File: src/rtl/strip_pkg.sv
// Shared strip-addressing constants: geometry, strip start table and the decoder state encoding.
// The start table is shared with the forward strip ROM so both directions stay consistent.
package strip_pkg;

  localparam int NUM_STRIPS = 13;
  localparam int Y_W        = 7;
  localparam int ID_W       = 4;
  localparam int OFF_W      = 4;

  localparam logic [Y_W-1:0] STRIP_START [NUM_STRIPS] = '{
    7'd0,  7'd8,  7'd16, 7'd25, 7'd32, 7'd42, 7'd48,
    7'd59, 7'd64, 7'd76, 7'd80, 7'd96, 7'd112
  };

  // One past the last row; the upper bound of the final strip.
  localparam logic [Y_W:0] Y_END = 8'd128;

  typedef enum logic [1:0] {
    IDLE = 2'd0,
    SCAN = 2'd1,
    DONE = 2'd2
  } state_e;

endpackage

File: src/rtl/strip_y_decoder_if.sv
// Request/result bundle between pixel/row logic (master) and the y-to-strip decoder (slave).
interface strip_y_decoder_if;
  import strip_pkg::*;

  logic             req;
  logic [Y_W-1:0]   index_y;
  logic             busy;
  logic             done;
  logic [ID_W-1:0]  strip_id;
  logic [OFF_W-1:0] offset_y;
  logic             on_edge;

  modport master (
    output req, index_y,
    input  busy, done, strip_id, offset_y, on_edge
  );

  modport slave (
    input  req, index_y,
    output busy, done, strip_id, offset_y, on_edge
  );

endinterface

File: src/rtl/strip_bound_table.sv
// Combinational strip bounds: start of strip k and start of strip k+1 (Y_END for the last strip).
module strip_bound_table
  import strip_pkg::*;
(
  input  logic [ID_W-1:0] k_i,
  output logic [Y_W:0]    start_o,
  output logic [Y_W:0]    next_o
);

  // Select both bounds; unmatched ids fall back to 0 / Y_END so the last strip needs no special case.
  always_comb begin
    start_o = {(Y_W+1){1'b0}};
    next_o  = Y_END;
    for (int i = 0; i < NUM_STRIPS; i++) begin
      if (k_i == ID_W'(i)) begin
        start_o = {1'b0, STRIP_START[i]};
      end else begin
        start_o = start_o;
      end
    end
    for (int i = 1; i < NUM_STRIPS; i++) begin
      if (k_i == ID_W'(i - 1)) begin
        next_o = {1'b0, STRIP_START[i]};
      end else begin
        next_o = next_o;
      end
    end
  end

endmodule

File: src/rtl/strip_y_decoder.sv
// Inverse strip ROM: walks the strip start table one entry per cycle to find the strip holding y.
module strip_y_decoder
  import strip_pkg::*;
(
  input  logic               enclk,
  input  logic               rst_n,
  strip_y_decoder_if.slave   bus
);

  state_e           state_q, state_d;
  logic [ID_W-1:0]  k_q, k_d;
  logic [Y_W-1:0]   y_q, y_d;
  logic             busy_q, busy_d;
  logic             done_q, done_d;
  logic [ID_W-1:0]  id_q, id_d;
  logic [OFF_W-1:0] off_q, off_d;
  logic             edge_q, edge_d;

  logic [Y_W:0]     start_s;
  logic [Y_W:0]     next_s;
  logic             hit_s;

  strip_bound_table u_bound_table (
    .k_i     (k_q),
    .start_o (start_s),
    .next_o  (next_s)
  );

  // The last-strip guard keeps the scan from stepping past the table.
  assign hit_s = (k_q == ID_W'(NUM_STRIPS - 1)) || ({1'b0, y_q} < next_s);

  // Next-state and registered-output computation.
  always_comb begin
    state_d = state_q;
    k_d     = k_q;
    y_d     = y_q;
    done_d  = 1'b0;
    id_d    = id_q;
    off_d   = off_q;
    edge_d  = edge_q;
    case (state_q)
      IDLE: begin
        if (bus.req) begin
          y_d     = bus.index_y;
          k_d     = {ID_W{1'b0}};
          state_d = SCAN;
        end else begin
          state_d = IDLE;
        end
      end
      SCAN: begin
        if (hit_s) begin
          id_d    = k_q;
          off_d   = OFF_W'(y_q - start_s[Y_W-1:0]);
          edge_d  = ({1'b0, y_q} == start_s);
          done_d  = 1'b1;
          state_d = DONE;
        end else begin
          k_d     = k_q + ID_W'(1);
          state_d = SCAN;
        end
      end
      DONE: begin
        state_d = IDLE;
      end
      default: begin
        state_d = IDLE;
      end
    endcase
    busy_d = (state_d != IDLE);
  end

  // State and output registers with synchronous active-low reset.
  always_ff @(posedge enclk) begin
    if (!rst_n) begin
      state_q <= IDLE;
      k_q     <= {ID_W{1'b0}};
      y_q     <= {Y_W{1'b0}};
      busy_q  <= 1'b0;
      done_q  <= 1'b0;
      id_q    <= {ID_W{1'b0}};
      off_q   <= {OFF_W{1'b0}};
      edge_q  <= 1'b0;
    end else begin
      state_q <= state_d;
      k_q     <= k_d;
      y_q     <= y_d;
      busy_q  <= busy_d;
      done_q  <= done_d;
      id_q    <= id_d;
      off_q   <= off_d;
      edge_q  <= edge_d;
    end
  end

  assign bus.busy     = busy_q;
  assign bus.done     = done_q;
  assign bus.strip_id = id_q;
  assign bus.offset_y = off_q;
  assign bus.on_edge  = edge_q;

endmodule

File: src/flat_wrapper.sv
// flat-port wrapper written by rule: the top's interface ports become plain ports
module strip_y_decoder_flat import strip_pkg::*;
  (enclk, rst_n, bus_req, bus_index_y, bus_busy, bus_done, bus_strip_id, bus_offset_y, bus_on_edge);
  strip_y_decoder_if bus_i ();
  input  logic enclk;
  input  logic rst_n;
  input wire logic [$bits(bus_i.req)-1:0] bus_req;
  input wire logic [$bits(bus_i.index_y)-1:0] bus_index_y;
  output wire logic [$bits(bus_i.busy)-1:0] bus_busy;
  output wire logic [$bits(bus_i.done)-1:0] bus_done;
  output wire logic [$bits(bus_i.strip_id)-1:0] bus_strip_id;
  output wire logic [$bits(bus_i.offset_y)-1:0] bus_offset_y;
  output wire logic [$bits(bus_i.on_edge)-1:0] bus_on_edge;
  assign bus_i.req = bus_req;
  assign bus_i.index_y = bus_index_y;
  assign bus_busy = bus_i.busy;
  assign bus_done = bus_i.done;
  assign bus_strip_id = bus_i.strip_id;
  assign bus_offset_y = bus_i.offset_y;
  assign bus_on_edge = bus_i.on_edge;
  strip_y_decoder u_core (.enclk(enclk), .rst_n(rst_n), .bus(bus_i));
endmodule
File: config.mk
export PLATFORM = ihp-sg13g2
export DESIGN_NAME = strip_y_decoder_flat
export DESIGN_NICKNAME = d
export VERILOG_FILES = /design/src/rtl/strip_pkg.sv /design/src/rtl/strip_y_decoder_if.sv /design/src/rtl/strip_bound_table.sv /design/src/rtl/strip_y_decoder.sv /design/src/flat_wrapper.sv
export SDC_FILE = /design/constraint.sdc
export NUM_CORES = 1
export LEC_CHECK = 0
export ABC_AREA = 1
export BUFFER_PORTS_ARGS = -buffer_cell sg13g2_buf_2
export CAP_MARGIN = 20
export CORE_MARGIN = 18
export CORE_UTILIZATION = 52
export CTS_CLUSTER_DIAMETER = 60
export CTS_CLUSTER_SIZE = 7
export DETAILED_ROUTE_END_ITERATION = 6
export GPL_TIMING_DRIVEN = 0
export PLACE_DENSITY = 0.77
export SYNTH_ARGS = -nofsm -noshare
export SYNTH_HDL_FRONTEND = slang
export SYNTH_SLANG_ARGS = --single-unit
File: constraint.sdc
create_clock -name enclk -period 1.2 [get_ports enclk]
set_input_delay 0.06 -clock enclk [delete_from_list [all_inputs] [get_ports enclk]]
set_output_delay 0.06 -clock enclk [all_outputs]
set_load 0.02 [all_outputs]
File: ihp-sg13g2_excerpts/config.mk
# From ihp-sg13g2/config.mk (excerpt)
# A value set with ?= is a default, which the design's own settings replace.
export DONT_USE_CELLS += \
sg13g2_lgcp_1 \
sg13g2_sighold \
sg13g2_slgcp_1 \
sg13g2_dfrbp_2
export IO_PLACER_V ?= Metal2
export IO_PLACER_H ?= Metal3
export CORE_MARGIN ?= 17.5
export PLACE_DENSITY ?= 0.65
export MIN_ROUTING_LAYER    ?= Metal2
export MAX_ROUTING_LAYER    ?= Metal5
File: ihp-sg13g2_excerpts/tech.lef
# From ihp-sg13g2/lef/sg13g2_tech.lef (excerpt)
LAYER Metal1
  TYPE ROUTING ;
  DIRECTION HORIZONTAL ;
  PITCH 0.42 ;
  WIDTH 0.16 ;
END Metal1
LAYER Metal2
  TYPE ROUTING ;
  DIRECTION VERTICAL ;
  PITCH 0.48 ;
  WIDTH 0.20 ;
END Metal2
LAYER Metal3
  TYPE ROUTING ;
  DIRECTION HORIZONTAL ;
  PITCH 0.42 ;
  WIDTH 0.20 ;
END Metal3
LAYER Metal4
  TYPE ROUTING ;
  DIRECTION VERTICAL ;
  PITCH 0.48 ;
  WIDTH 0.20 ;
END Metal4
LAYER Metal5
  TYPE ROUTING ;
  DIRECTION HORIZONTAL ;
  PITCH 0.42 ;
  WIDTH 0.20 ;
END Metal5
# From ihp-sg13g2/lef/sg13g2_stdcell.lef (excerpt)
SITE CoreSite
  CLASS CORE ;
  SIZE 0.48 BY 3.78 ;
END CoreSite
File: ihp-sg13g2_excerpts/setRC.tcl
# From ihp-sg13g2/setRC.tcl (excerpt)
# kohm/um and pF/um, for estimates until the routed wires are extracted.
set_layer_rc -layer Metal2 -resistance 2.53519E-03 -capacitance 1.69121E-04
set_layer_rc -layer Metal3 -resistance 1.54329E-03 -capacitance 1.82832E-04
set_layer_rc -layer Metal4 -resistance 6.31424E-04 -capacitance 1.66454E-04
set_layer_rc -layer Metal5 -resistance 6.84051E-04 -capacitance 8.57431E-05
set_wire_rc -signal -resistance 2.07259E-03 -capacitance 1.73072E-04
set_wire_rc -clock -resistance 2.48603E-03 -capacitance 1.44812E-04
File: ihp-sg13g2_excerpts/cells.lib
/* Excerpt of the cell library that the flow read, with its values unchanged. Cells: for some kinds
   of gate, the type with the most total area after synthesis of the first run. Some cells of the
   worst setup path after layout of the first run are included. Delay tables are given for some arcs
   of that path. Further tables are examples, with their first few index points only. Everything
   else is left out. */
/* ihp-sg13g2/lib/sg13g2_stdcell_typ_1p20V_25C.lib */
library (sg13g2_stdcell_typ_1p20V_25C) {
  delay_model : table_lookup;
  capacitive_load_unit (1,pf);
  leakage_power_unit : "1pW";
  time_unit : "1ns";
  voltage_unit : "1V";
  nom_temperature : 25;
  nom_voltage : 1.2;
  operating_conditions (sg13g2_stdcell_typ_1p20V_25C) {
    process : 1;
    temperature : 25;
    voltage : 1.2;
  }
  power_lut_template (POWER_7x7ds1) {
    variable_1 : input_transition_time;
    variable_2 : total_output_net_capacitance;
  }
  lu_table_template (TIMING_DELAY_7x7ds1) {
    variable_1 : input_net_transition;
    variable_2 : total_output_net_capacitance;
  }
  power_lut_template (passive_POWER_7x1ds1) {
    variable_1 : input_transition_time;
  }
  cell (sg13g2_a21oi_1) {
    area : 9.072;
    cell_leakage_power : 114.477;
    pin (Y) {
      direction : "output";
      function : "!((A1*A2)+B1)";
    }
    pin (A1) {
      direction : "input";
      capacitance : 0.00301392;
    }
    pin (A2) {
      direction : "input";
      capacitance : 0.00304949;
    }
    pin (B1) {
      direction : "input";
      capacitance : 0.00287829;
    }
  }
  cell (sg13g2_a21oi_2) {
    area : 14.5152;
    pin (Y) {
      direction : "output";
      function : "!((A1*A2)+B1)";
      timing () {
        related_pin : "A1";
        timing_sense : negative_unate;
        timing_type : combinational;
        cell_rise (TIMING_DELAY_7x7ds1) {
          index_1 ("0.0186, 0.0966, 0.174, 0.3294, 0.6408, 1.263, 2.5074");
          index_2 ("0.001, 0.0468, 0.078, 0.1296, 0.216, 0.36, 0.6");
          values ( \
            "0.0426892, 0.17852, 0.269002, 0.418546, 0.668609, 1.08553, 1.78121", \
            "0.0672979, 0.210893, 0.301835, 0.45173, 0.702437, 1.11971, 1.81559", \
            "0.0802396, 0.238021, 0.330107, 0.480263, 0.7311, 1.14825, 1.84389", \
            "0.0951889, 0.285704, 0.384, 0.537452, 0.789222, 1.20678, 1.90207", \
            "0.110399, 0.361723, 0.476112, 0.64425, 0.905577, 1.32634, 2.02224", \
            "0.124845, 0.46811, 0.612654, 0.813549, 1.10723, 1.55231, 2.25791", \
            "0.1438, 0.608124, 0.804323, 1.06648, 1.4228, 1.93615, 2.69882" \
          );
        }
      }
    }
    pin (A1) {
      direction : "input";
      capacitance : 0.00581304;
    }
    pin (A2) {
      direction : "input";
      capacitance : 0.00608028;
    }
    pin (B1) {
      direction : "input";
      capacitance : 0.00564011;
    }
  }
  cell (sg13g2_dfrbpq_1) {
    area : 48.9888;
    cell_leakage_power : 510.516;
    pin (Q) {
      direction : "output";
      function : "IQ";
    }
    pin (CLK) {
      direction : "input";
      capacitance : 0.00276968;
      internal_power () {
        rise_power (passive_POWER_7x1ds1) {
          index_1 ("0.0186, 0.0966");
          values ( \
            "0.0110468, 0.0106605" \
          );
        }
      }
    }
    pin (D) {
      direction : "input";
      capacitance : 0.00141962;
    }
    pin (RESET_B) {
      direction : "input";
      capacitance : 0.00508666;
    }
    ff (IQ,IQN) {
      clear : "RESET_B'";
      clocked_on : "CLK";
      next_state : "D";
    }
  }
  cell (sg13g2_nand2_1) {
    area : 7.2576;
    cell_leakage_power : 81.2456;
    pin (Y) {
      direction : "output";
      function : "!(A*B)";
      internal_power () {
        related_pin : "B";
        rise_power (POWER_7x7ds1) {
          index_1 ("0.0186, 0.0966");
          index_2 ("0.001, 0.0234, 0.039");
          values ( \
            "0.00191815, 0.00206323, 0.00203896", \
            "0.00176814, 0.00192937, 0.00193448" \
          );
        }
      }
    }
    pin (A) {
      direction : "input";
      capacitance : 0.00288593;
    }
    pin (B) {
      direction : "input";
      capacitance : 0.00297812;
    }
  }
  cell (sg13g2_nand2_2) {
    area : 10.8864;
    pin (Y) {
      direction : "output";
      function : "!(A*B)";
      timing () {
        related_pin : "A";
        timing_sense : negative_unate;
        timing_type : combinational;
        cell_rise (TIMING_DELAY_7x7ds1) {
          index_1 ("0.0186, 0.0966, 0.174, 0.3294, 0.6408, 1.263, 2.5074");
          index_2 ("0.001, 0.0468, 0.078, 0.1296, 0.216, 0.36, 0.6");
          values ( \
            "0.0204448, 0.0866931, 0.130066, 0.201709, 0.321519, 0.521535, 0.854174", \
            "0.0389719, 0.129352, 0.17423, 0.246253, 0.366263, 0.566894, 0.898911", \
            "0.0479238, 0.162963, 0.213153, 0.287989, 0.408361, 0.608127, 0.94122", \
            "0.0586559, 0.215349, 0.278572, 0.365618, 0.493871, 0.696396, 1.0294", \
            "0.0700427, 0.290943, 0.376267, 0.490198, 0.644725, 0.866484, 1.20814", \
            "0.0791267, 0.387389, 0.510154, 0.665455, 0.870482, 1.14542, 1.53377", \
            "0.0791996, 0.503868, 0.678895, 0.90381, 1.19155, 1.56492, 2.05927" \
          );
        }
      }
    }
    pin (A) {
      direction : "input";
      capacitance : 0.00559162;
    }
    pin (B) {
      direction : "input";
      capacitance : 0.00571313;
    }
  }
  cell (sg13g2_nor2_2) {
    area : 10.8864;
    pin (Y) {
      direction : "output";
      function : "!(A+B)";
      timing () {
        related_pin : "A";
        timing_sense : negative_unate;
        timing_type : combinational;
        cell_rise (TIMING_DELAY_7x7ds1) {
          index_1 ("0.0186, 0.0966, 0.174, 0.3294, 0.6408, 1.263, 2.5074");
          index_2 ("0.001, 0.0234, 0.039, 0.0648, 0.108, 0.18, 0.3");
          values ( \
            "0.0393946, 0.106203, 0.15156, 0.226241, 0.351065, 0.55913, 0.905332", \
            "0.0627281, 0.136898, 0.183051, 0.258155, 0.383367, 0.591488, 0.938075", \
            "0.0745904, 0.16073, 0.209575, 0.286174, 0.411712, 0.620061, 0.966714", \
            "0.0886413, 0.198483, 0.254663, 0.338018, 0.468399, 0.678387, 1.02547", \
            "0.103554, 0.253653, 0.325128, 0.424193, 0.570256, 0.792368, 1.14477", \
            "0.12346, 0.326083, 0.422011, 0.551189, 0.728166, 0.984079, 1.36435", \
            "0.151259, 0.4223, 0.551574, 0.725507, 0.961217, 1.27751, 1.72753" \
          );
        }
      }
    }
    pin (A) {
      direction : "input";
      capacitance : 0.00580332;
    }
    pin (B) {
      direction : "input";
      capacitance : 0.00560432;
    }
  }
  cell (sg13g2_xnor2_1) {
    area : 14.5152;
    cell_leakage_power : 194.767;
    pin (Y) {
      direction : "output";
      function : "!(A^B)";
    }
    pin (A) {
      direction : "input";
      capacitance : 0.00562179;
    }
    pin (B) {
      direction : "input";
      capacitance : 0.00508831;
    }
  }
}
The excerpt's cells in the synthesized netlist of the first run
{"cell": "dfrbpq_1", "n": 24, "area_um2": 1175.7}
{"cell": "nand2_1", "n": 45, "area_um2": 326.6}
{"cell": "a21oi_1", "n": 23, "area_um2": 208.7}
{"cell": "xnor2_1", "n": 8, "area_um2": 116.1}
{"cell": "nand2_2", "n": 6, "area_um2": 65.3}
{"cell": "nor2_2", "n": 3, "area_um2": 32.7}
{"cell": "a21oi_2", "n": 2, "area_um2": 29.0}
{"cell": "other types (19)", "n": 75, "area_um2": 684.0}
{"cell": "all cells", "n": 186, "area_um2": 2638.1}

Slew, load and delay along the final worst setup path of the first run
Extracted parasitics: loads include the wires, and delays are computed at the effective capacitance, not at the whole load.
{"block": "layout_path_start", "path_kind": "reg2reg", "launch_clk_at_ns": 0.1967}
{"cell": "dfrbpq_2", "pins": "CLK -> Q", "edges": "rise -> fall", "input_wire_delay_ns": 0.0000, "input_slew_ns": 0.0486, "fanout": 2, "load_cap_pF": 0.0178, "cell_delay_ns": 0.2040, "out_arrival_ns": 0.4007}
{"cell": "buf_8", "pins": "A -> X", "edges": "fall -> fall", "input_wire_delay_ns": 0.0002, "input_slew_ns": 0.0400, "fanout": 3, "load_cap_pF": 0.0325, "cell_delay_ns": 0.0843, "out_arrival_ns": 0.4853}
{"cell": "buf_16", "pins": "A -> X", "edges": "fall -> fall", "input_wire_delay_ns": 0.0002, "input_slew_ns": 0.0276, "fanout": 4, "load_cap_pF": 0.0260, "cell_delay_ns": 0.0718, "out_arrival_ns": 0.5573}
{"cell": "buf_1", "pins": "A -> X", "edges": "fall -> fall", "input_wire_delay_ns": 0.0004, "input_slew_ns": 0.0210, "fanout": 1, "load_cap_pF": 0.0130, "cell_delay_ns": 0.0832, "out_arrival_ns": 0.6409}
{"cell": "a21oi_2", "pins": "A1 -> Y", "edges": "fall -> rise", "input_wire_delay_ns": 0.0003, "input_slew_ns": 0.0488, "fanout": 3, "load_cap_pF": 0.0177, "cell_delay_ns": 0.1027, "out_arrival_ns": 0.7438}
{"cell": "nor2_1", "pins": "B -> Y", "edges": "rise -> fall", "input_wire_delay_ns": 0.0005, "input_slew_ns": 0.0985, "fanout": 1, "load_cap_pF": 0.0056, "cell_delay_ns": 0.0591, "out_arrival_ns": 0.8034}
{"cell": "nor2_1", "pins": "B -> Y", "edges": "fall -> rise", "input_wire_delay_ns": 0.0001, "input_slew_ns": 0.0406, "fanout": 1, "load_cap_pF": 0.0059, "cell_delay_ns": 0.0717, "out_arrival_ns": 0.8752}
{"cell": "nand2_1", "pins": "A -> Y", "edges": "rise -> fall", "input_wire_delay_ns": 0.0001, "input_slew_ns": 0.0681, "fanout": 1, "load_cap_pF": 0.0064, "cell_delay_ns": 0.0702, "out_arrival_ns": 0.9455}
{"cell": "nor2_2", "pins": "A -> Y", "edges": "fall -> rise", "input_wire_delay_ns": 0.0000, "input_slew_ns": 0.0547, "fanout": 1, "load_cap_pF": 0.0074, "cell_delay_ns": 0.0703, "out_arrival_ns": 1.0158}
{"cell": "nand2_2", "pins": "A -> Y", "edges": "rise -> fall", "input_wire_delay_ns": 0.0001, "input_slew_ns": 0.0498, "fanout": 1, "load_cap_pF": 0.0107, "cell_delay_ns": 0.0592, "out_arrival_ns": 1.0751}
{"cell": "nand2_2", "pins": "A -> Y", "edges": "fall -> rise", "input_wire_delay_ns": 0.0002, "input_slew_ns": 0.0474, "fanout": 3, "load_cap_pF": 0.0207, "cell_delay_ns": 0.0595, "out_arrival_ns": 1.1347}
{"cell": "nand3_1", "pins": "A -> Y", "edges": "rise -> fall", "input_wire_delay_ns": 0.0003, "input_slew_ns": 0.0584, "fanout": 2, "load_cap_pF": 0.0082, "cell_delay_ns": 0.1028, "out_arrival_ns": 1.2379}
{"cell": "buf_4", "pins": "A -> X", "edges": "fall -> fall", "input_wire_delay_ns": 0.0001, "input_slew_ns": 0.1003, "fanout": 4, "load_cap_pF": 0.0178, "cell_delay_ns": 0.1127, "out_arrival_ns": 1.3507}
{"cell": "buf_1", "pins": "A -> X", "edges": "fall -> fall", "input_wire_delay_ns": 0.0005, "input_slew_ns": 0.0304, "fanout": 1, "load_cap_pF": 0.0069, "cell_delay_ns": 0.0723, "out_arrival_ns": 1.4236}
{"cell": "inv_2", "pins": "A -> Y", "edges": "fall -> rise", "input_wire_delay_ns": 0.0001, "input_slew_ns": 0.0309, "fanout": 3, "load_cap_pF": 0.0143, "cell_delay_ns": 0.0409, "out_arrival_ns": 1.4645}
{"cell": "nand2_1", "pins": "A -> Y", "edges": "rise -> fall", "input_wire_delay_ns": 0.0001, "input_slew_ns": 0.0372, "fanout": 1, "load_cap_pF": 0.0045, "cell_delay_ns": 0.0511, "out_arrival_ns": 1.5157}
{"cell": "a21oi_1", "pins": "A2 -> Y", "edges": "fall -> rise", "input_wire_delay_ns": 0.0000, "input_slew_ns": 0.0452, "fanout": 1, "load_cap_pF": 0.0019, "cell_delay_ns": 0.0697, "out_arrival_ns": 1.5854}
{"block": "layout_path_end", "t_arrival_ns": 1.5855, "required_ns": 1.2700, "slack_ns": -0.3154}

==> impl_results.md, run 1 <==
* Status: finished, violations left
* Failing checks: negative setup slack
* Flop2flop setup slack at -0.32 ns
* Top cells by area, synth: dfrbpq_1, nand2_1, a21oi_1
* Worst EP arrival at between 1.5 and 2 ns
* Synth-to-Final Area Change at 37.8%
* Crit. End Element: register
* Yosys warns at 1
* Row count at 18
* Dominant synthesized flop cell: dfrbpq_1
* DRC at 0
* Clk_skew at 0.00387 ns
* Clock power frac at 18.7%
* Worst path slowest cell: dfrbpq_2
* Final period util at 126%
* P_int at between 1.5 and 2 mW
* Total power at 1.95 mW
* Pin count of the biggest net entering global routing at 9
* Clk buf depth at 2
* Metal2 WL at 3.19 mm
* Syn Inst Count at 186
* H-tree levels at 2
* Die height at ~110 um
* Die ar. at 0.0115 mm2
* Worst-Margin Slew at between 0.2 and 0.25 ns
* Crit path max fanout at 4
* Worst Hold Depth at 3
* Via Count at 1,555
* Area share of the largest cell type after synthesis at about 45%
* Post-Place Cells at 236
* Most frequent cell after synthesis: nand2_1
* Switch share at around 22%
* Total CTS buffers at 5
* DR pass1 iterations at 4
* Unrepaired setup endpoints after global routing: true
* Footprint of the multi-input gates at 0.00132 mm2
* Die Span X at 107 um
* Synth area leader: dfrbpq_1
* Fillers at 212
* Worst relative slew slack at 90.4%
* Seq. cell area at 0.00118 mm2
* Max-fanout violation count at 0
* Vias per cell at 5.57
* Hold Crit Class: in -> reg
* Hpwl dp at 3.89 mm
* Hold Fails Final Rpt at 0
* Setup TNS at -4.10 ns
* Pre-CTS WS at -0.579 ns
* Maxcap violations at 0
* Crit start category: register
* Tap Count at 0
* Antenna violations before repair at 0
* Setup violations, final at 16
* Detailed Route WL at ~6 mm
* Post-synthesis sequential area ratio at between 40 and 50%
* FF-to-FF End: u_core.k_q[1]
* Core area at 0.00480 mm2
* Routed WL per cell at 21.4 um
* First-pass GRT wire length at 9.29 mm
* Flops & latches, synth at 24
* CTS sink count at 24
* Fmax at 660 MHz
* Nets at between 200 and 300
* Logic gate share of total power at 21.0%
* DR WL Metal3 at 2.26 mm
* Critical path's top delay family: simple AND/OR/NAND/NOR gates
* Fin util at roughly 76%
* Post-synthesis cell type count at 26
* Worst path required time at 1.27 ns
* Reg2Reg Depth at 16
* Critical Path Max Stage Delay at 0.20 ns
* Share of cells above drive strength 1 at approximately 28%
* CTS root buffer: buf_4
* Post-cts hold buffer count at 0
* Startpoint of the worst hold path: rst_n
* Placer congestion estimate at approximately 0.48
* Gr ovfl total at 0
* CP Class: reg -> reg
* VDD IR-drop max at 4740 uV
* IO buf count at 19
* TritonCTS clock tree: built
* Ports at 21
* Seq pwr share at 60.3%
* Iter 0 DRT Violations at 185
* Metal4 wire len at 521 um
* Post-Syn Area at 0.00264 mm2
* Initial Util at 55.0%
* DRT antenna net count at 0
* Hold path endpoint: u_core.y_q[0]
* Leak Pwr at 100 nW
* Number of global-route vias before repair at 1,489
* # diodes at 0
* Worst skew pair latency at 0.20 ns
* CTS clk-pin slew, worst paths at about 0.05 ns
* Psw at 0.439 mW
* Tot GR Track Use at approximately 7.5%
* Slew Viols, Final at 0
* FF-to-FF Start: u_core.k_q[2]
* Finished Layout Cells at 279
* Critical Path Stages at 16
* Synth Area per Inst at 14.2 um2
* Worst setup margin at -0.315 ns
* Pwr dens at 538 mW/mm2
* Most frequent cells after synthesis: nand2_1, dfrbpq_1, a21oi_1
* Worst-path cell chain: buf_8 -> buf_16 -> buf_1 -> a21oi_2 -> nor2_1 -> nor2_1 -> nand2_1 -> nor2_2 -> nand2_2 -> nand2_2 -> nand3_1 -> buf_4 -> buf_1 -> inv_2 -> nand2_1 -> a21oi_1
* Number of buffer and inverter stages on the critical path at 6
* Crit path time final at ~1.5 ns
==> worst min-delay path, cell delays in order <==
cell and delay, ns:
buf_4 0.06, o21ai_1 0.03, a21oi_1 0.03
==> power by group through the flow <==
stage	clock, mW	combinational, mW	sequential (mW)
floorplan	0	0.226	1.19
global placement	0	0.297	1.19
detailed placement	0	0.318	1.19
CTS	0.368	0.361	1.18
global route	0.404	0.448	1.18
finish	0.365	0.410	1.18
==> area by class of cell <==
| class | instances | area share (%) |
|---|---|---|
| Buffer | 6 | 2.30 |
| Clock buffer | 8 | 2.60 |
| Inverter | 18 | 2.95 |
| Multi-Input combinational cell | 135 | 36.3 |
| Sequential cell | 24 | 32.6 |
| Tie cell | 24 | 4.79 |
| Timing Repair Buffer | 64 | 18.5 |
==> how the worst max path moves through the flow <==
stage / startpoint / to / slack, ns
floorplan: u_core.k_q[3] / u_core.bus.offset_y[0] / -0.04
global placement: u_core.k_q[3] / u_core.bus.on_edge / -0.24
detailed placement: u_core.k_q[0] / u_core.bus.strip_id[3] / -0.58
CTS: u_core.k_q[2] / u_core.bus.offset_y[2] / -0.24
global route: u_core.k_q[3] / u_core.k_q[1] / -0.45
finish: u_core.k_q[2] / u_core.k_q[1] / -0.32
==> cell usage in the layout, fill, tap and decap left out, types with 2 or more instances in the layout <==
cell type  instances
xnor2_1            8
nand2b_1           3
buf_4              8
buf_8              7
buf_2             20
a21oi_2            9
nand3_1           15
xor2_1             2
dfrbpq_2           4
a21oi_1           16
tiehi             24
and2_1             2
nand2_1           32
nand2_2           19
nor2_1             7
dfrbpq_1          20
inv_2              2
nor2_2             4
inv_1             15
buf_16             2
buf_1             41
o21ai_1           12
==> cell families after synthesis <==
logic type,Yosys count,share of synthesized area (%)
and+or+nand+nor,87,27.2
AOI/OAI and AO/OA,38,13.5
buffers and inverters,26,8.94
DFF,24,44.6
xor gates and xnor gates,10,5.50
other,1,0.275
==> through the flow <==
step | instance area, um2 | hold WS (ns)
2_1_floorplan | 2830 | 0.196
3_5_place_dp | 3060 | 0.217
3_3_place_gp | 3000 | 0.244
4_1_cts | 3490 | 0.00791
6_report | 3630 | 0.0141
5_1_grt | 3630 | 0.00803
==> layer usage <==
layer	share of wire (%)	global-route usage, %
Metal2	53	20.9
Metal3	38	10.2
Metal4	8.7	0.386
Metal5	0	0
==> what timing repair did <==
action / 4_1_cts / 5_1_grt
cloned: 0 / 0
setup endpoints to repair: 16 / 16
pin swaps: 12 / 12
gates resized for setup: 27 / 11
setup buffers: 27 / 11
==> flip-flops by register name, indices dropped and copies added (netlist names) <==
name	flops
u_core.bus.on_edge	1
u_core.bus.done	1
u_core.y_q	7
u_core.state_q	2
u_core.bus.strip_id	4
u_core.bus.offset_y	4
u_core.bus.busy	1
u_core.k_q	4
No activity file was read; power rests on OpenSTA's default activity.
==> run 2: changes to the inputs <==
- BUFFER_PORTS_ARGS: -buffer_cell sg13g2_buf_2 -> not set
- CORE_UTILIZATION: 52 -> 56
- DONT_BUFFER_PORTS: not set -> 1
==> impl_results.md, run 2 (synthesis results as in run 1) <==
* CP Class: reg -> reg
* CTS root buffer: buf_2
* Slew Viols, Final at 0
* TritonCTS clock tree: built
* Setup TNS at -3.40 ns
* Status: finished, violations left
* Critical path's top delay family: simple AND/OR/NAND/NOR gates
* Hold Fails Final Rpt at 0
* FF-to-FF Start: u_core.k_q[2]
* Total CTS buffers at 5
* Worst path required time at around 1.3 ns
* FF-to-FF End: u_core.k_q[2]
* Total power at 1.84 mW
* Detailed Route WL at 5.30 mm
* Flop2flop setup slack at -0.25 ns
* Critical Path Stages at 14
* First-pass GRT wire length at 8.85 mm
* Pin count of the biggest net entering global routing at 9
* Die height at 105 um
* Switch share at approximately 22%
* Crit path max fanout at 5
* Hold path endpoint: u_core.y_q[1]
* Psw at 0.414 mW
* Seq pwr share at about 64%
* Logic gate share of total power at 20.8%
* Worst setup margin at -0.248 ns
* Worst Hold Depth at 4
* Tot GR Track Use at 7.48%
* Clk buf depth at 2
* Die Span X at 105 um
* IO buf count at 0
* Worst path slowest cell: dfrbpq_2
* DRC at 0
* DR pass1 iterations at 4
* Reg2Reg Depth at 14
* # diodes at 0
* Startpoint of the worst hold path: bus_req
* Fmax at just under 700 MHz
* Worst-path cell chain: buf_1 -> nor2_2 -> nand3_1 -> buf_2 -> nand2_1 -> nand2_1 -> nor2b_1 -> nor2_2 -> nand2_2 -> nand2_2 -> nand3_1 -> buf_4 -> nand3_1 -> a21oi_1
* Worst EP arrival at ~1.5 ns
* P_int at 1.43 mW
* Max-fanout violation count at 0
* Setup violations, final at 16
* CTS sink count at 24
* Crit path time final at 1.45 ns
* Hold Crit Class: in -> reg
* Pwr dens at 544 mW/mm2
* Unrepaired setup endpoints after global routing: true
* Most frequent cells in the layout: nand2_1, tiehi, buf_1
* Die ar. at around 0.011 mm2
* Crit start category: register
* Crit-path most repeated cell: nand3_1
* Clk_skew at 0.00972 ns
* Tap Count at 0
* Maxcap violations at 0
* Antenna violations before repair at 0
* Gr ovfl total at 0
* Number of global-route vias before repair at approximately 1,400
* DRT antenna net count at 0
* Critical Path Max Stage Delay at 0.21 ns
* Number of buffer and inverter stages on the critical path at 3
* Vias per cell at 5.69
* Via Count at ~1,400
* Synth-to-Final Area Change at 28.5%
* Failing checks: negative setup slack
* Ports at 21
* Worst relative slew slack at ~91%
* Iter 0 DRT Violations at 128
* H-tree levels at 2
* Most common cell after layout, fill and taps aside: nand2_1
* Final period util at 121%
* Row count at 17
* Hpwl dp at 3.83 mm
* Routed WL per cell at about 21 um
* VDD IR-drop max at 4840 uV
* CTS clk-pin slew, worst paths at about 0.07 ns
* Placer congestion estimate at 0.470
* Worst-Margin Slew at 0.220 ns
* Clock power frac at 14.9%
* Nets at about 260
* Crit. End Element: register
* Top reg by flops: u_core.y_q
* Share of cells above drive strength 1 at around a fifth
* Largest register FFs at 7
* Initial Util at 60.2%
* Core area at between 0.004 and 0.005 mm2
* Worst skew pair latency at about 0.21 ns
* Leak Pwr at between 80 and 90 nW
* Fillers at 179
run 2: repair_timing:
item,in CTS,in global routing
setup buffers,16,2
setup endpoints to repair,16,17
endpoints found under the hold margin,7,0
gates cloned,0,0
hold buffers,8,0
pin swaps,14,7
resized for setup,28,6
run 2: final cells by class:
| cell class | instances | area, um2 | area share, % |
|---|---|---|---|
| buffer | 6 | 83.5 | 2.46 |
| tie | 24 | 174 | 5.14 |
| timing repair buffer | 34 | 464 | 13.7 |
| inverter | 18 | 109 | 3.21 |
| sequential | 24 | 1180 | 34.9 |
| clock buffer | 8 | 67.1 | 1.98 |
| multi-input combinational | 135 | 1310 | 38.6 |
run 2: worst min-delay path, delay by kind of cell:
| family | cells | cell delay, ns |
|---|---|---|
| AND/OR/NAND/NOR | 1 | 0.05 |
| buffers and inverters | 2 | 0.17 |
| AO/OA/AOI/OAI | 1 | 0.06 |
run 2: power by group through the flow:
stage | clock [mW] | sequential (mW) | combinational, mW
after CTS | 0.286 | 1.18 | 0.363
after global placement | 0 | 1.20 | 0.266
after floorplan | 0 | 1.19 | 0.226
after global routing | 0.321 | 1.19 | 0.424
final | 0.275 | 1.19 | 0.383
after detailed placement | 0 | 1.20 | 0.288
run 2: metrics by stage:
stage          setup slack, ns  cell area, um2  hold slack, ns  utilization (%)  cells
3_3_place_gp            -0.237            2830           0.199             64.6    209
5_1_grt                 -0.427            3390           0.161             77.4    249
3_5_place_dp            -0.535            2890           0.208             65.9    217
4_1_cts                 -0.205            3350          0.0865             76.6    247
6_report                -0.248            3390           0.161             77.4    249
2_1_floorplan          -0.0393            2830           0.196                -    209
run 2: routing by layer:
layer	global-route usage, %	routed length (um)
Metal2	20.6	2820
Metal3	10.3	2020
Metal4	0.493	455
Metal5	0	0
run 2: worst max-delay path by stage:
stage,from,to,slack [ns]
detailed placement,u_core.k_q[0],u_core.bus.strip_id[2],-0.54
CTS,u_core.k_q[2],u_core.bus.strip_id[2],-0.20
floorplan,u_core.k_q[3],u_core.bus.offset_y[0],-0.04
finish,u_core.k_q[2],u_core.k_q[2],-0.25
global placement,u_core.k_q[3],u_core.bus.on_edge,-0.24
global route,u_core.k_q[2],u_core.k_q[1],-0.43
